File: src/rtl/mem_arb_pkg.sv
// Shared types and constants for the unified-memory arbiter.
package mem_arb_pkg;

  // Width of the wait-state counter (WAIT_CYCLES range 0..15).
  localparam int unsigned WAIT_CW = 4;

  typedef enum logic [1:0] {
    ST_IDLE,
    ST_ACCESS,
    ST_DONE
  } arb_state_t;

  typedef enum logic {
    GNT_IF = 1'b0,
    GNT_DM = 1'b1
  } grant_t;

endpackage

File: src/rtl/arb_wait_counter.sv
// Wait-state counter: cleared outside an access, counts each access cycle,
// done flags the last access cycle (cnt == WAIT_CYCLES).
module arb_wait_counter
  import mem_arb_pkg::*;
#(
  parameter int unsigned WAIT_CYCLES = 1
) (
  input  logic clk,
  input  logic reset_n,
  input  logic clear,
  input  logic enable,
  output logic done
);

  localparam logic [WAIT_CW-1:0] LAST = WAIT_CW'(WAIT_CYCLES);

  logic [WAIT_CW-1:0] cnt;

  // Count access cycles; clear takes priority over enable.
  always_ff @(posedge clk or negedge reset_n) begin
    if (!reset_n) begin
      cnt <= '0;
    end else if (clear) begin
      cnt <= '0;
    end else if (enable) begin
      cnt <= cnt + 1'b1;
    end
  end

  assign done = (cnt == LAST);

endmodule

File: src/rtl/mem_arbiter.sv
// Arbiter sharing one single-port memory between instruction fetch (IF)
// and load/store (DM). One requester is served at a time; each access lasts
// WAIT_CYCLES+1 cycles, followed by a one-cycle ack.
// Optional feature macro: ARB_RR_EN (round-robin on simultaneous requests;
// default build uses fixed priority DM over IF).
module mem_arbiter
  import mem_arb_pkg::*;
#(
  parameter int unsigned AW          = 32,
  parameter int unsigned DW          = 32,
  parameter int unsigned WAIT_CYCLES = 1
) (
  input  logic          clk,
  input  logic          reset_n,
  input  logic          if_req,
  input  logic [AW-1:0] if_addr,
  output logic [DW-1:0] if_rdata,
  output logic          if_ack,
  output logic          if_stall,
  input  logic          dm_req,
  input  logic          dm_we,
  input  logic [AW-1:0] dm_addr,
  input  logic [DW-1:0] dm_wdata,
  output logic [DW-1:0] dm_rdata,
  output logic          dm_ack,
  output logic          mem_read,
  output logic          mem_write,
  output logic [AW-1:0] mem_addr,
  output logic [DW-1:0] mem_wdata,
  input  logic [DW-1:0] mem_rdata
);

  arb_state_t state;
  grant_t     grant;
  grant_t     pick;
  logic       cnt_en;
  logic       cnt_clear;
  logic       cnt_done;

`ifdef ARB_RR_EN
  // Port that wins the next tie; toggles after every tie so ties alternate,
  // starting with DM after reset.
  grant_t     tie_next;
`endif

  assign cnt_en    = (state == ST_ACCESS);
  assign cnt_clear = ~cnt_en;

  arb_wait_counter #(
    .WAIT_CYCLES(WAIT_CYCLES)
  ) u_wait (
    .clk    (clk),
    .reset_n(reset_n),
    .clear  (cnt_clear),
    .enable (cnt_en),
    .done   (cnt_done)
  );

  // Select which requester would be granted from IDLE this cycle.
  always_comb begin
    pick = GNT_IF;
`ifdef ARB_RR_EN
    if (dm_req && if_req) begin
      pick = tie_next;
    end else if (dm_req) begin
      pick = GNT_DM;
    end
`else
    if (dm_req) begin
      pick = GNT_DM;
    end
`endif
  end

  // Arbitration FSM with registered acks and read-data capture.
  always_ff @(posedge clk or negedge reset_n) begin
    if (!reset_n) begin
      state    <= ST_IDLE;
      grant    <= GNT_IF;
      if_ack   <= 1'b0;
      dm_ack   <= 1'b0;
      if_rdata <= '0;
      dm_rdata <= '0;
`ifdef ARB_RR_EN
      tie_next <= GNT_DM;
`endif
    end else begin
      case (state)
        ST_IDLE: begin
          if_ack <= 1'b0;
          dm_ack <= 1'b0;
          if (if_req || dm_req) begin
            state <= ST_ACCESS;
            grant <= pick;
`ifdef ARB_RR_EN
            if (if_req && dm_req) begin
              tie_next <= (pick == GNT_DM) ? GNT_IF : GNT_DM;
            end
`endif
          end
        end
        ST_ACCESS: begin
          if (cnt_done) begin
            state  <= ST_DONE;
            if_ack <= (grant == GNT_IF);
            dm_ack <= (grant == GNT_DM);
            if (grant == GNT_IF) begin
              if_rdata <= mem_rdata;
            end else begin
              dm_rdata <= mem_rdata;
            end
          end
        end
        ST_DONE: begin
          state  <= ST_IDLE;
          if_ack <= 1'b0;
          dm_ack <= 1'b0;
        end
        default: begin
          state  <= ST_IDLE;
          if_ack <= 1'b0;
          dm_ack <= 1'b0;
        end
      endcase
    end
  end

  // Memory strobes and address/data, driven only while an access is in progress.
  always_comb begin
    mem_read  = 1'b0;
    mem_write = 1'b0;
    mem_addr  = '0;
    mem_wdata = '0;
    if (state == ST_ACCESS) begin
      if (grant == GNT_DM) begin
        mem_addr = dm_addr;
        if (dm_we) begin
          mem_write = cnt_done;
          mem_wdata = dm_wdata;
        end else begin
          mem_read = 1'b1;
        end
      end else begin
        mem_addr = if_addr;
        mem_read = 1'b1;
      end
    end
  end

  assign if_stall = if_req & ~if_ack;

endmodule
File: config.mk
export PLATFORM = ihp-sg13g2
export DESIGN_NAME = mem_arbiter
export DESIGN_NICKNAME = d
export VERILOG_FILES = /design/src/rtl/mem_arb_pkg.sv /design/src/rtl/arb_wait_counter.sv /design/src/rtl/mem_arbiter.sv
export SDC_FILE = /design/constraint.sdc
export NUM_CORES = 1
export LEC_CHECK = 0
export ABC_AREA = 1
export BUFFER_PORTS_ARGS = -buffer_cell sg13g2_buf_2
export CAP_MARGIN = 30
export CORE_MARGIN = 25
export CORE_UTILIZATION = 40
export CTS_CLUSTER_DIAMETER = 120
export DETAILED_ROUTE_END_ITERATION = 6
export PLACE_DENSITY = 0.74
export SLEW_MARGIN = 25
export SYNTH_ARGS = -nofsm -noshare
export SYNTH_HDL_FRONTEND = slang
export SYNTH_SLANG_ARGS = --single-unit
File: constraint.sdc
create_clock -name clk -period 3 [get_ports clk]
set_clock_uncertainty 0.15 [all_clocks]
set_input_delay 0.45 -clock clk [delete_from_list [all_inputs] [get_ports clk]]
set_output_delay 0.45 -clock clk [all_outputs]
set_load 0.01 [all_outputs]
==> flow_summary.html, run 1 <==
<table>
<tr><th>Metric</th><th>Value</th></tr>
<tr><th colspan="2">Synth</th></tr>
<tr><td>Area share of the largest cell type after synthesis</td><td>52.3%</td></tr>
<tr><td>Mux contribution to synthesized area</td><td>0%</td></tr>
<tr><td>Part of the Yosys area used for sequential elements</td><td>52.3%</td></tr>
<tr><td>Dominant combinational cell family by area after synthesis</td><td>simple AND/OR/NAND/NOR gates</td></tr>
<tr><td>Share of the synthesized area in compound gates (AO/OA/AOI/OAI)</td><td>4.65%</td></tr>
<tr><td>Unique masters post-synth</td><td>15</td></tr>
<tr><td>Post-synthesis share of cell area spent on and, or, nand and nor gates</td><td>35.3%</td></tr>
<tr><td>Parity-gate share of the synthesized area counting xor and xnor cells</td><td>0%</td></tr>
<tr><td>Average cell area after synthesis</td><td>14.5 um^2</td></tr>
<tr><td>Count of state elements after synthesis</td><td>73</td></tr>
<tr><td>Cell area after synthesis</td><td>0.00683 mm^2</td></tr>
<tr><td>Top cell type by total area after synthesis</td><td>sg13g2_dfrbpq_1</td></tr>
<tr><td>Top post-synthesis cells by area</td><td>sg13g2_dfrbpq_1, sg13g2_nand2_1, sg13g2_nand3_1</td></tr>
<tr><td>Count of mapped cells out of synthesis</td><td>471</td></tr>
<tr><td>Number of warnings reported in the yosys synthesis log</td><td>1</td></tr>
<tr><td>Synthesized netlist net count</td><td>604</td></tr>
<tr><th colspan="2">Global route</th></tr>
<tr><td>Number of global-route vias before repair</td><td>4,239</td></tr>
<tr><td>Number of antenna violations at the first check in global routing</td><td>0</td></tr>
<tr><td>Wire length of the first global-routing pass</td><td>32.9 mm</td></tr>
<tr><td>Global-route total usage across every layer</td><td>9.08%</td></tr>
<tr><td>GRT overflow</td><td>0</td></tr>
<tr><td>Maximum number of pins on one net before global-route repair</td><td>17</td></tr>
<tr><th colspan="2">Clock network</th></tr>
<tr><td>Depth of the CTS H-tree</td><td>4</td></tr>
<tr><td>CTS Buf Count</td><td>17</td></tr>
<tr><td>Post-CTS Resized</td><td>0</td></tr>
<tr><td>Clock-pin slew of the registers on the worst-case setup and hold paths</td><td>30 ps</td></tr>
<tr><td>Buffer cell driving the clock tree root</td><td>sg13g2_buf_4</td></tr>
<tr><td>Post-CTS repair timing setup buffer count</td><td>0</td></tr>
<tr><td>Clock tree sinks</td><td>73</td></tr>
<tr><td>Number of buffers inserted by hold repair at cts</td><td>0</td></tr>
<tr><td>Clk buf depth</td><td>2</td></tr>
<tr><td>CTS tree</td><td>done</td></tr>
<tr><td>Clock latency on the worst-skew pair</td><td>330 ps</td></tr>
<tr><th colspan="2">Cells and area</th></tr>
<tr><td>Number of antenna repair diodes</td><td>0</td></tr>
<tr><td>Final std cell area, no fill</td><td>0.00979 mm^2</td></tr>
<tr><td>Most frequent cells in the layout</td><td>sg13g2_buf_2, sg13g2_nand2_1, sg13g2_dfrbpq_1</td></tr>
<tr><td>Leading cell type in the layout, fill and taps excluded</td><td>sg13g2_buf_2</td></tr>
<tr><td>Final layout net count</td><td>913</td></tr>
<tr><td>Share of cells above drive strength 1</td><td>36.7%</td></tr>
<tr><td>Number of inserted filler cells in the final layout</td><td>948</td></tr>
<tr><td>Growth of design area from synthesis to finish</td><td>43.3%</td></tr>
<tr><th colspan="2">Critical path</th></tr>
<tr><td>Endpoint type of the worst setup path</td><td>output pin</td></tr>
<tr><td>Number of cells on the worst reg-to-reg path</td><td>6</td></tr>
<tr><td>Type of element launching the critical path</td><td>flip-flop</td></tr>
<tr><td>Crit Path Class</td><td>reg2out</td></tr>
<tr><td>Crit path DAT</td><td>1620 ps</td></tr>
<tr><td>Reg-to-Reg Start</td><td>grant$_DFFE_PN0P_</td></tr>
<tr><td>Critical Path Fanout Max</td><td>8</td></tr>
<tr><td>Slack of the worst reg-to-reg path</td><td>1250 ps</td></tr>
<tr><td>R2R Path End</td><td>if_rdata[2]$_DFFE_PN0P_</td></tr>
<tr><td>Required time reported for the critical path endpoint</td><td>2400 ps</td></tr>
<tr><th colspan="2">Floorplanning</th></tr>
<tr><td>DIE WIDTH</td><td>181 um</td></tr>
<tr><td>Total number of placement rows</td><td>34</td></tr>
<tr><td>Number of well taps</td><td>0</td></tr>
<tr><td>Initial core utilization</td><td>40.9%</td></tr>
<tr><td>Number of ports placed on the die boundary</td><td>266</td></tr>
<tr><td>Die footprint</td><td>0.0327 mm^2</td></tr>
<tr><td>Y dimension of the die</td><td>181 um</td></tr>
<tr><td>Core region area</td><td>0.0167 mm^2</td></tr>
<tr><th colspan="2">Power</th></tr>
<tr><td>Power per cell area</td><td>470 mW/mm^2</td></tr>
<tr><td>Leakage power summed over all cells</td><td>492 nW</td></tr>
<tr><td>Post-route total power</td><td>0.00460 W</td></tr>
<tr><td>Max IR drop VDD</td><td>6140 uV</td></tr>
<tr><th colspan="2">Status</th></tr>
<tr><td>Result of the run</td><td>complete, but fails checks</td></tr>
<tr><td>Failing checks</td><td>max-fanout violations</td></tr>
<tr><th colspan="2">Timing</th></tr>
<tr><td>Tmin final</td><td>2220 ps</td></tr>
<tr><td>Final count of hold timing violations</td><td>0</td></tr>
<tr><td>Fmax</td><td>450 MHz</td></tr>
<tr><td>Max-slew violations</td><td>0</td></tr>
<tr><td>Actual transition at the worst max-transition pin</td><td>515 ps</td></tr>
<tr><td>Max-slew headroom</td><td>79.5%</td></tr>
<tr><td>Setup repair after global routing missed its margin</td><td>no</td></tr>
<tr><td>Final total negative setup slack</td><td>0 ps</td></tr>
<tr><td>Number of max-fanout violations in the final report</td><td>1</td></tr>
<tr><td>Final period utilization</td><td>74.1%</td></tr>
<tr><td>Total setup violations reported at the end of the flow</td><td>0</td></tr>
<tr><th colspan="2">Placed design</th></tr>
<tr><td>Buffers on Ports</td><td>265</td></tr>
<tr><td>Placed inst area</td><td>0.00936 mm^2</td></tr>
<tr><td>Half-perimeter wire length after detailed placement</td><td>19.5 mm</td></tr>
<tr><td>Final weighted congestion in routability-driven placement</td><td>0.630</td></tr>
<tr><th colspan="2">Route</th></tr>
<tr><td>Post-detailed-route count of antenna-violating nets</td><td>0</td></tr>
<tr><td>Number of vias per cell after detailed routing</td><td>5.23</td></tr>
<tr><td>Total Wirelength</td><td>22.7 mm</td></tr>
<tr><td>DR vias</td><td>4,102</td></tr>
<tr><td>1st-pass router iterations</td><td>5</td></tr>
<tr><td>Detailed Route Iter0 Violations</td><td>218</td></tr>
<tr><td>Drt wl/cell</td><td>28.9 um</td></tr>
<tr><td>DR DRC count</td><td>0</td></tr>
<tr><th colspan="2">Hold path</th></tr>
<tr><td>Hold Path Origin</td><td>if_rdata[25]$_DFFE_PN0P_</td></tr>
<tr><td>Cells on Worst Hold Path</td><td>2</td></tr>
<tr><td>Terminating pin of the worst hold path</td><td>if_rdata[25]$_DFFE_PN0P_</td></tr>
<tr><td>Worst Hold Class</td><td>reg2reg</td></tr>
<tr><th colspan="2">Job</th></tr>
<tr><td>Max-capacitance violation count</td><td>0</td></tr>
</table>
==> power breakdown <==
part           total (W)  internal [W]  switching (W)
combinational    0.00180      0.000719        0.00108
sequential       0.00212       0.00197       0.000153
clock           0.000680      0.000408       0.000272
==> worst max path at each step <==
stage / startpoint / end / depth (start not counted)
global placement: state[0]$_DFFE_PN0P_ / mem_addr[21] / 7
CTS: grant$_DFFE_PN0P_ / mem_addr[0] / 6
detailed placement: grant$_DFFE_PN0P_ / mem_addr[0] / 6
finish: grant$_DFFE_PN0P_ / mem_addr[0] / 6
floorplan: dm_we / mem_wdata[22] / 4
global route: state[0]$_DFFE_PN0P_ / mem_addr[4] / 7
==> state kept, by name, summed over array words and instances (netlist names) <==
name and flops:
dm_ack 1, dm_rdata 32, grant 1, if_ack 1
if_rdata 32, state 2, u_wait.cnt 4
==> layout make-up <==
type	count	area (um^2)	area share [%]
sequential	73	3580	36.5
timing repair buffer	323	2830	28.9
multi-input combinational	322	2730	27.8
clock buffer	17	392	4.00
inverter	43	234	2.39
clock inverter	7	38.1	0.389
==> through the flow <==
step                setup WS [ps]  hold WS [ps]  util (%)  cells
finish                        776           135      58.6    785
global route                  603           116      58.6    785
CTS                           726           135      58.6    785
detailed placement           1090           127      56.0    761
global placement             1140           124      56.0    761
floorplan                    1530           110         -    471
==> cells in the mapped netlist <==
cell,count
sg13g2_nor2_2,1
sg13g2_o21ai_1,35
sg13g2_nand3_1,66
sg13g2_nor3_1,5
sg13g2_nor2b_1,2
sg13g2_dfrbpq_1,73
sg13g2_nor2b_2,1
sg13g2_buf_2,15
sg13g2_and3_1,32
sg13g2_inv_1,43
sg13g2_buf_1,14
sg13g2_nand2_2,3
sg13g2_buf_4,4
sg13g2_nor2_1,9
sg13g2_nand2_1,168
==> critical path, stage by stage (launching register included) <==
cell             delay, ps
sg13g2_dfrbpq_1        210
sg13g2_nor3_1          430
sg13g2_buf_2           210
sg13g2_buf_1           170
sg13g2_nand2_1          90
sg13g2_o21ai_1          60
sg13g2_buf_2           120
==> cell families (layout without fill, tap and decap cells) <==
| kind of cell | count (synthesis) | in the layout |
|---|---|---|
| buffers and inverters | 76 | 390 |
| AOI/OAI and AO/OA | 35 | 35 |
| DFF | 73 | 73 |
| and+or+nand+nor | 287 | 287 |
==> per-layer routing <==
metal | track usage [%] | share of wire, % | up-vias | wire [um]
Metal5 | 0 | 0 | - | 0
Metal4 | 0.269 | 2.3 | 0 | 524
Metal3 | 13.8 | 44 | 78 | 9910
Metal2 | 23.4 | 54 | 1843 | 12300
Metal1 | - | - | 2181 | -
Note: power is estimated with default switching activity, not from simulation.
==> inputs of run 2 (changes only) <==
==> constraint.sdc (replaced) <==
create_clock -name clk -period 2.3 [get_ports clk]
set_clock_uncertainty 0.15 [all_clocks]
set_input_delay 0.345 -clock clk [delete_from_list [all_inputs] [get_ports clk]]
set_output_delay 0.345 -clock clk [all_outputs]
set_load 0.01 [all_outputs]
==> run 2 against run 1 <==
Effect of this change: the flow still finishes with violations (max-fanout violations); critical path depth up 1; via count up 1.6%; non-clock buffer count increased by 2; hold slack worse by 92 ps; clock-buffer cell count is the same; first-iteration DRC count up 12%; sequential cell count is the same; clock power rose by 30%; global-route usage fell by 0.053 points; sequential share of layout area decreased by 0.061 points; worst setup slack got worse by 480 ps; critical path type unchanged; largest power group unchanged; highest routed layer unchanged.
==> flow_summary.html, run 2 (synthesized netlist as in run 1, its figures left out) <==
<table>
<tr><th>Metric</th><th>Value</th></tr>
<tr><th colspan="2">Status</th></tr>
<tr><td>Result of the run</td><td>complete, but fails checks</td></tr>
<tr><td>Failing checks</td><td>max-fanout violations</td></tr>
<tr><th colspan="2">Timing</th></tr>
<tr><td>Tmin final</td><td>2000 ps</td></tr>
<tr><td>Fmax</td><td>499 MHz</td></tr>
<tr><td>Final count of hold timing violations</td><td>0 (unchanged)</td></tr>
<tr><td>Setup repair after global routing missed its margin</td><td>no</td></tr>
<tr><td>Number of max-fanout violations in the final report</td><td>1 (unchanged)</td></tr>
<tr><td>Max-slew violations</td><td>0 (unchanged)</td></tr>
<tr><td>Final period utilization</td><td>87.2%</td></tr>
<tr><td>Final total negative setup slack</td><td>0 ps (unchanged)</td></tr>
<tr><td>Total setup violations reported at the end of the flow</td><td>0 (unchanged)</td></tr>
<tr><td>Actual transition at the worst max-transition pin</td><td>367 ps (-148 ps)</td></tr>
<tr><td>Max-slew headroom</td><td>85.4% (+5.9 points)</td></tr>
<tr><th colspan="2">Clock network</th></tr>
<tr><td>Clock tree sinks</td><td>73 (unchanged)</td></tr>
<tr><td>Number of buffers inserted by hold repair at cts</td><td>0 (unchanged)</td></tr>
<tr><td>Clock-pin slew of the registers on the worst-case setup and hold paths</td><td>30 ps (about the same)</td></tr>
<tr><td>Post-CTS Resized</td><td>0 (unchanged)</td></tr>
<tr><td>CTS Buf Count</td><td>17 (unchanged)</td></tr>
<tr><td>Depth of the CTS H-tree</td><td>4 (unchanged)</td></tr>
<tr><td>Post-CTS repair timing setup buffer count</td><td>0 (unchanged)</td></tr>
<tr><td>Buffer cell driving the clock tree root</td><td>sg13g2_buf_4</td></tr>
<tr><td>CTS tree</td><td>done</td></tr>
<tr><td>Clock latency on the worst-skew pair</td><td>330 ps (about the same)</td></tr>
<tr><td>Clk buf depth</td><td>2 (unchanged)</td></tr>
<tr><th colspan="2">Floorplanning</th></tr>
<tr><td>Number of ports placed on the die boundary</td><td>266 (unchanged)</td></tr>
<tr><td>Number of well taps</td><td>0 (unchanged)</td></tr>
<tr><td>Y dimension of the die</td><td>181 um (unchanged)</td></tr>
<tr><td>Core region area</td><td>0.0167 mm^2 (unchanged)</td></tr>
<tr><td>Total number of placement rows</td><td>34 (unchanged)</td></tr>
<tr><td>Initial core utilization</td><td>40.9% (unchanged)</td></tr>
<tr><td>Die footprint</td><td>0.0327 mm^2 (unchanged)</td></tr>
<tr><td>DIE WIDTH</td><td>181 um (unchanged)</td></tr>
<tr><th colspan="2">Route</th></tr>
<tr><td>DR vias</td><td>4,169 (+1.6%)</td></tr>
<tr><td>Post-detailed-route count of antenna-violating nets</td><td>0 (unchanged)</td></tr>
<tr><td>Number of vias per cell after detailed routing</td><td>5.30 (+1.4%)</td></tr>
<tr><td>Total Wirelength</td><td>22.5 mm (-0.59%)</td></tr>
<tr><td>Drt wl/cell</td><td>28.6 um (-0.84%)</td></tr>
<tr><td>DR DRC count</td><td>0 (unchanged)</td></tr>
<tr><td>1st-pass router iterations</td><td>4 (-1)</td></tr>
<tr><td>Detailed Route Iter0 Violations</td><td>244 (+12%)</td></tr>
<tr><th colspan="2">Critical path</th></tr>
<tr><td>Critical path origin</td><td>state[0]$_DFFE_PN0P_</td></tr>
<tr><td>Library cell appearing most often on the critical path</td><td>sg13g2_buf_2</td></tr>
<tr><td>Cell with the largest stage delay on the worst path</td><td>sg13g2_nor3_1</td></tr>
<tr><td>Critical Path Fanout Max</td><td>8 (unchanged)</td></tr>
<tr><td>Cell class contributing the biggest share of worst-path delay</td><td>buffers and inverters</td></tr>
<tr><td>Capture point of the critical path</td><td>mem_addr[21]</td></tr>
<tr><td>Crit. path cell count</td><td>7 (+1)</td></tr>
<tr><td>Type of element launching the critical path</td><td>flip-flop</td></tr>
<tr><td>Crit Path Class</td><td>reg2out</td></tr>
<tr><td>R2R Path End</td><td>if_rdata[2]$_DFFE_PN0P_</td></tr>
<tr><td>Buf+Inv Stages, Crit Path</td><td>4 (+1)</td></tr>
<tr><td>Cells along the critical path</td><td>inv_1, nor3_1, buf_2, buf_1, nand2_1, o21ai_1, buf_2</td></tr>
<tr><td>Reg-to-Reg Start</td><td>state[0]$_DFFE_PN0P_</td></tr>
<tr><td>Endpoint type of the worst setup path</td><td>output pin</td></tr>
<tr><td>Slowest Stage Delay on Critical Path</td><td>290 ps (-140 ps)</td></tr>
<tr><td>Slack of the worst reg-to-reg path</td><td>720 ps (-530 ps)</td></tr>
<tr><td>Number of cells on the worst reg-to-reg path</td><td>7 (+1)</td></tr>
<tr><td>Crit path DAT</td><td>1510 ps (-110 ps)</td></tr>
<tr><td>Required time reported for the critical path endpoint</td><td>1800 ps (-600 ps)</td></tr>
<tr><th colspan="2">Power</th></tr>
<tr><td>Power per cell area</td><td>613 mW/mm^2 (+30%)</td></tr>
<tr><td>Net switching power</td><td>0.00197 W (+31%)</td></tr>
<tr><td>Flop pwr share</td><td>46.0% (about the same)</td></tr>
<tr><td>Leakage power summed over all cells</td><td>490 nW (-0.50%)</td></tr>
<tr><td>Cell internal power dissipation</td><td>0.00404 W (+31%)</td></tr>
<tr><td>Max IR drop VDD</td><td>8670 uV (+41%)</td></tr>
<tr><td>Logic pwr share</td><td>39.2% (about the same)</td></tr>
<tr><td>Fraction of power spent switching nets</td><td>32.8% (about the same)</td></tr>
<tr><td>Share of power burned in the clock network</td><td>14.8% (about the same)</td></tr>
<tr><th colspan="2">Cells and area</th></tr>
<tr><td>Registers with the highest flip-flop counts</td><td>dm_rdata x32, if_rdata x32, u_wait.cnt x4</td></tr>
<tr><td>Most frequent cells in the layout</td><td>sg13g2_buf_2, sg13g2_nand2_1, sg13g2_dfrbpq_1</td></tr>
<tr><td>Multi-input gate area</td><td>0.00273 mm^2 (unchanged)</td></tr>
<tr><td>Number of cells in the finished layout apart from fillers</td><td>787 (+0.25%)</td></tr>
<tr><td>Share of cells above drive strength 1</td><td>36.7% (about the same)</td></tr>
<tr><td>Number of antenna repair diodes</td><td>0 (unchanged)</td></tr>
<tr><td>Growth of design area from synthesis to finish</td><td>43.6%</td></tr>
<tr><td>Final layout net count</td><td>915 (+0.22%)</td></tr>
<tr><td>Number of inserted filler cells in the final layout</td><td>957 (+0.95%)</td></tr>
<tr><td>Leading cell type in the layout, fill and taps excluded</td><td>sg13g2_buf_2</td></tr>
<tr><td>Sequential cell area</td><td>0.00358 mm^2 (unchanged)</td></tr>
<tr><th colspan="2">Global route</th></tr>
<tr><td>Wire length of the first global-routing pass</td><td>32.6 mm (-1.1%)</td></tr>
<tr><td>Number of global-route vias before repair</td><td>4,250 (+0.26%)</td></tr>
<tr><td>Maximum number of pins on one net before global-route repair</td><td>17 (unchanged)</td></tr>
<tr><td>GRT overflow</td><td>0 (unchanged)</td></tr>
<tr><td>Global-route total usage across every layer</td><td>9.03% (-0.053 points)</td></tr>
<tr><td>Number of antenna violations at the first check in global routing</td><td>0 (unchanged)</td></tr>
<tr><th colspan="2">Job</th></tr>
<tr><td>Max-capacitance violation count</td><td>0 (unchanged)</td></tr>
<tr><th colspan="2">Placed design</th></tr>
<tr><td>Half-perimeter wire length after detailed placement</td><td>19.3 mm (-1.0%)</td></tr>
<tr><td>Instance count after placement with tap cells included</td><td>763 (+0.26%)</td></tr>
<tr><td>Buffers on Ports</td><td>265 (unchanged)</td></tr>
<tr><td>Final weighted congestion in routability-driven placement</td><td>0.648 (+2.8%)</td></tr>
<tr><th colspan="2">Hold path</th></tr>
<tr><td>Cells on Worst Hold Path</td><td>3 (+1)</td></tr>
<tr><td>Worst Hold Class</td><td>in2reg</td></tr>
</table>
run 2: cell types whose count changed in the layout (fill, tap and decap cells not counted), sizes merged:
cell / delta
buf: +2
run 2: per-stage QoR:
stage                     hold WS (ps)  util, %  cell area (um^2)  total power, W  setup WS [ps]
after floorplan                    110        -              6830         0.00394           1020
after global placement             124     56.1              9380         0.00511            700
after detailed placement           129     56.1              9380         0.00518            624
after CTS                         24.8     58.7              9810         0.00607            262
after global routing              16.5     58.7              9810         0.00640            104
final                             42.6     58.7              9810         0.00601            295
run 2: tightest hold or removal path, stage by stage:
cell	delay, ps
sg13g2_buf_2	60
sg13g2_nand3_1	40
sg13g2_nand2_1	40
run 2: worst min path at each step:
stage                             from                        to
2_1_floorplan  u_wait.cnt[0]$_DFF_PN0_   u_wait.cnt[0]$_DFF_PN0_
3_3_place_gp   u_wait.cnt[0]$_DFF_PN0_   u_wait.cnt[0]$_DFF_PN0_
3_5_place_dp   if_rdata[0]$_DFFE_PN0P_   if_rdata[0]$_DFFE_PN0P_
4_1_cts                   mem_rdata[5]   if_rdata[5]$_DFFE_PN0P_
5_1_grt                  mem_rdata[28]  dm_rdata[28]$_DFFE_PN0P_
6_report                 mem_rdata[13]  dm_rdata[13]$_DFFE_PN0P_
run 2: final cells by class:
| cell class | instances | share of cell area [%] |
|---|---|---|
| Sequential cell | 73 | 36.5 |
| Timing Repair Buffer | 325 | 29.0 |
| Multi-Input combinational cell | 322 | 27.8 |
| Clock buffer | 17 | 3.99 |
| Inverter | 43 | 2.39 |
| Clock inverter | 7 | 0.388 |
run 2: power by group through the flow:
stage / clock (W) / sequential, W / combinational (W)
after global routing: 0.000953 / 0.00282 / 0.00262
after CTS: 0.000902 / 0.00277 / 0.00240
after floorplan: 0 / 0.00286 / 0.00108
after detailed placement: 0 / 0.00279 / 0.00239
final: 0.000887 / 0.00277 / 0.00236
after global placement: 0 / 0.00278 / 0.00233
run 2: layer usage:
layer | routed length (um) | GRT usage, %
Metal2 | 12200 | 23.0
Metal5 | 0 | 0
Metal3 | 10000 | 14.1
Metal4 | 372 | 0
==> inputs of run 3 (changes only) <==
--- a/config.mk
+++ b/config.mk
@@ -9,10 +9,10 @@
 export BUFFER_PORTS_ARGS = -buffer_cell sg13g2_buf_2
 export CAP_MARGIN = 30
 export CORE_MARGIN = 25
-export CORE_UTILIZATION = 40
+export CORE_UTILIZATION = 45
 export CTS_CLUSTER_DIAMETER = 120
 export DETAILED_ROUTE_END_ITERATION = 6
-export PLACE_DENSITY = 0.74
+export PLACE_DENSITY_LB_ADDON = 0.12
 export SLEW_MARGIN = 25
 export SYNTH_ARGS = -nofsm -noshare
 export SYNTH_HDL_FRONTEND = slang
==> run 3 against run 2 <==
Effect of this change: the flow still finishes with violations (max-fanout violations); clock power hardly changed; final area is 0.11% higher; wire length is 2.3% lower; clock-buffer cell count stayed put; hold slack better by 7.5 ps; largest cell class unchanged; highest routed layer unchanged.
==> flow_summary.html, run 3 (synthesized netlist as in run 1, its figures left out) <==
<table>
<tr><th>Metric</th><th>Value</th></tr>
<tr><th colspan="2">Route</th></tr>
<tr><td>Top Layer Used</td><td>Metal4</td></tr>
<tr><td>Metal3 wire length</td><td>10.3 mm (+3.1%)</td></tr>
<tr><td>Metal2 wire length</td><td>11.4 mm (-5.9%)</td></tr>
<tr><td>Drt wl/cell</td><td>28.0 um (-2.4%)</td></tr>
<tr><td>Detailed Route Iter0 Violations</td><td>188 (-23%)</td></tr>
<tr><td>Number of vias per cell after detailed routing</td><td>5.19 (-1.9%)</td></tr>
<tr><td>DR vias</td><td>4,093 (-1.8%)</td></tr>
<tr><td>Post-detailed-route count of antenna-violating nets</td><td>0 (unchanged)</td></tr>
<tr><td>Total Wirelength</td><td>22.0 mm (-2.3%)</td></tr>
<tr><td>1st-pass router iterations</td><td>4 (unchanged)</td></tr>
<tr><td>Detail Route Metal4 WL</td><td>255 um (-31%)</td></tr>
<tr><td>DR DRC count</td><td>0 (unchanged)</td></tr>
<tr><th colspan="2">Clock network</th></tr>
<tr><td>Number of buffers inserted by hold repair at cts</td><td>0 (unchanged)</td></tr>
<tr><td>Post-CTS repair timing setup buffer count</td><td>0 (unchanged)</td></tr>
<tr><td>Clock latency on the worst-skew pair</td><td>320 ps (about the same)</td></tr>
<tr><td>Clock-pin slew of the registers on the worst-case setup and hold paths</td><td>30 ps (about the same)</td></tr>
<tr><td>CTS Buf Count</td><td>17 (unchanged)</td></tr>
<tr><td>Clock tree sinks</td><td>73 (unchanged)</td></tr>
<tr><td>Clk buf depth</td><td>2 (unchanged)</td></tr>
<tr><td>Post-CTS Resized</td><td>0 (unchanged)</td></tr>
<tr><td>Buffer cell driving the clock tree root</td><td>sg13g2_buf_4</td></tr>
<tr><td>Depth of the CTS H-tree</td><td>4 (unchanged)</td></tr>
<tr><td>CTS tree</td><td>done</td></tr>
<tr><th colspan="2">Critical path</th></tr>
<tr><td>Cell class contributing the biggest share of worst-path delay</td><td>buffers and inverters</td></tr>
<tr><td>Cell with the largest stage delay on the worst path</td><td>sg13g2_dfrbpq_1</td></tr>
<tr><td>Reg-to-Reg Start</td><td>state[0]$_DFFE_PN0P_</td></tr>
<tr><td>Required time reported for the critical path endpoint</td><td>1800 ps (about the same)</td></tr>
<tr><td>Slowest Stage Delay on Critical Path</td><td>190 ps (-100 ps)</td></tr>
<tr><td>Cells along the critical path</td><td>inv_1, nand2_2, nor2b_2, inv_1, buf_1, buf_1, o21ai_1, buf_2</td></tr>
<tr><td>Critical path origin</td><td>state[1]$_DFFE_PN0P_</td></tr>
<tr><td>Critical Path Fanout Max</td><td>8 (unchanged)</td></tr>
<tr><td>Crit Path Class</td><td>reg2out</td></tr>
<tr><td>Crit path DAT</td><td>1470 ps (-40 ps)</td></tr>
<tr><td>Buf+Inv Stages, Crit Path</td><td>5 (+1)</td></tr>
<tr><td>Endpoint type of the worst setup path</td><td>output pin</td></tr>
<tr><td>Type of element launching the critical path</td><td>flip-flop</td></tr>
<tr><th colspan="2">Placed design</th></tr>
<tr><td>Placed inst area</td><td>0.00939 mm^2 (+0.12%)</td></tr>
<tr><td>Half-perimeter wire length after detailed placement</td><td>18.9 mm (-1.9%)</td></tr>
<tr><td>Final weighted congestion in routability-driven placement</td><td>0.609 (-6.0%)</td></tr>
<tr><td>Buffers on Ports</td><td>265 (unchanged)</td></tr>
<tr><th colspan="2">Status</th></tr>
<tr><td>Failing checks</td><td>max-fanout violations</td></tr>
<tr><td>Result of the run</td><td>complete, but fails checks</td></tr>
<tr><th colspan="2">Floorplanning</th></tr>
<tr><td>Die footprint</td><td>0.0300 mm^2 (-8.1%)</td></tr>
<tr><td>Core region area</td><td>0.0148 mm^2 (-11%)</td></tr>
<tr><td>Number of well taps</td><td>0 (unchanged)</td></tr>
<tr><td>Initial core utilization</td><td>46.2% (+5.3 points)</td></tr>
<tr><td>DIE WIDTH</td><td>173 um (-4.1%)</td></tr>
<tr><td>Y dimension of the die</td><td>173 um (-4.1%)</td></tr>
<tr><td>Total number of placement rows</td><td>32 (-5.9%)</td></tr>
<tr><td>Number of ports placed on the die boundary</td><td>266 (unchanged)</td></tr>
<tr><th colspan="2">Cells and area</th></tr>
<tr><td>Number of antenna repair diodes</td><td>0 (unchanged)</td></tr>
<tr><td>Registers with the highest flip-flop counts</td><td>dm_rdata x32, if_rdata x32, u_wait.cnt x4</td></tr>
<tr><td>Final std cell area, no fill</td><td>0.00982 mm^2 (+0.11%)</td></tr>
<tr><td>Number of inserted filler cells in the final layout</td><td>797 (-17%)</td></tr>
<tr><td>Sequential cell area</td><td>0.00358 mm^2 (unchanged)</td></tr>
<tr><td>Growth of design area from synthesis to finish</td><td>43.7%</td></tr>
<tr><td>Most frequent cells in the layout</td><td>sg13g2_buf_2, sg13g2_nand2_1, sg13g2_dfrbpq_1</td></tr>
<tr><td>Multi-input gate area</td><td>0.00273 mm^2 (unchanged)</td></tr>
<tr><td>Leading cell type in the layout, fill and taps excluded</td><td>sg13g2_buf_2</td></tr>
<tr><td>Share of cells above drive strength 1</td><td>36.9% (+0.21 points)</td></tr>
<tr><td>Final layout net count</td><td>916 (+0.11%)</td></tr>
<tr><th colspan="2">Timing</th></tr>
<tr><td>Final period utilization</td><td>85.3% (-1.8 points)</td></tr>
<tr><td>Setup repair after global routing missed its margin</td><td>no</td></tr>
<tr><td>Actual transition at the worst max-transition pin</td><td>394 ps (+27.3 ps)</td></tr>
<tr><td>Max-slew violations</td><td>0 (unchanged)</td></tr>
<tr><td>Fmax</td><td>510 MHz (+2.1%)</td></tr>
<tr><td>Total setup violations reported at the end of the flow</td><td>0 (unchanged)</td></tr>
<tr><td>Tmin final</td><td>1960 ps (-42.0 ps)</td></tr>
<tr><td>Number of max-fanout violations in the final report</td><td>1 (unchanged)</td></tr>
<tr><td>Final count of hold timing violations</td><td>0 (unchanged)</td></tr>
<tr><td>Final total negative setup slack</td><td>0 ps (unchanged)</td></tr>
<tr><td>Max-slew headroom</td><td>84.3% (-1.1 points)</td></tr>
<tr><th colspan="2">Job</th></tr>
<tr><td>Max-capacitance violation count</td><td>0 (unchanged)</td></tr>
<tr><th colspan="2">Global route</th></tr>
<tr><td>Global-route total usage across every layer</td><td>9.63% (+0.60 points)</td></tr>
<tr><td>Number of global-route vias before repair</td><td>4,309 (+1.4%)</td></tr>
<tr><td>Wire length of the first global-routing pass</td><td>32.6 mm (+0.13%)</td></tr>
<tr><td>Maximum number of pins on one net before global-route repair</td><td>17 (unchanged)</td></tr>
<tr><td>GRT overflow</td><td>0 (unchanged)</td></tr>
<tr><td>Number of antenna violations at the first check in global routing</td><td>0 (unchanged)</td></tr>
<tr><th colspan="2">Power</th></tr>
<tr><td>Power per cell area</td><td>609 mW/mm^2 (-0.59%)</td></tr>
<tr><td>Leakage power summed over all cells</td><td>371 nW (-24%)</td></tr>
<tr><td>Max IR drop VDD</td><td>18,000 uV (+110%)</td></tr>
<tr><th colspan="2">Hold path</th></tr>
<tr><td>Hold Path Origin</td><td>mem_rdata[3]</td></tr>
<tr><td>Worst Hold Class</td><td>in2reg</td></tr>
</table>
[run 3: cell count changes in the layout (fill, tap and decap cells not counted), sizes merged]
cell | previous run | this run
buf | 342 | 343
[run 3: routing by layer]
metal	vias up	track usage, %
Metal5	-	0
Metal4	0	0
Metal3	50	16.1
Metal2	1856	23.2
Metal1	2187	-
[run 3: report_power, final]
part | switching, W | internal, W | total [W]
registers | 0.000199 | 0.00257 | 0.00277
logic | 0.00139 | 0.000943 | 0.00233
clock network | 0.000353 | 0.000532 | 0.000885
total | 0.00194 | 0.00404 | 0.00598
[run 3: cell type report]
cell class	instances	share of cell area, %
repair buffers	326	29.1
inverters	43	2.38
clock inverters	7	0.388
clock buffers	17	3.99
flip-flops and latches	73	36.4
multi-input cells	322	27.8
[run 3: worst paths after layout]
path                       slack, ps                  endpoint  cells past startpoint
max in group asynchronous       1260  dm_rdata[17]$_DFFE_PN0P_                      4
min reg2reg                      140  dm_rdata[15]$_DFFE_PN0P_                      2
min                               50   if_rdata[3]$_DFFE_PN0P_                      3
max                              340              mem_addr[23]                      8
min in group asynchronous         90   dm_rdata[5]$_DFFE_PN0P_                      1
max reg2reg                      690   if_rdata[7]$_DFFE_PN0P_                      8
[run 3: stage by stage]
step	power (W)	hold WS, ps	cells	setup slack [ps]	util, %
6_report	0.00598	50.1	788	337	66.3
3_3_place_gp	0.00509	124	764	713	63.4
3_5_place_dp	0.00516	128	764	661	63.4
4_1_cts	0.00605	35.1	788	334	66.3
2_1_floorplan	0.00394	110	471	1020	-
5_1_grt	0.00639	25.5	788	193	66.3
[run 3: worst reg2reg max path: stages, from the launching register on]
cell	delay, ps
sg13g2_dfrbpq_1	210
sg13g2_inv_1	40
sg13g2_nor3_1	310
sg13g2_buf_1	200
sg13g2_nand2_2	100
sg13g2_buf_1	170
sg13g2_buf_1	180
sg13g2_nand2_1	60
sg13g2_nand2_1	60
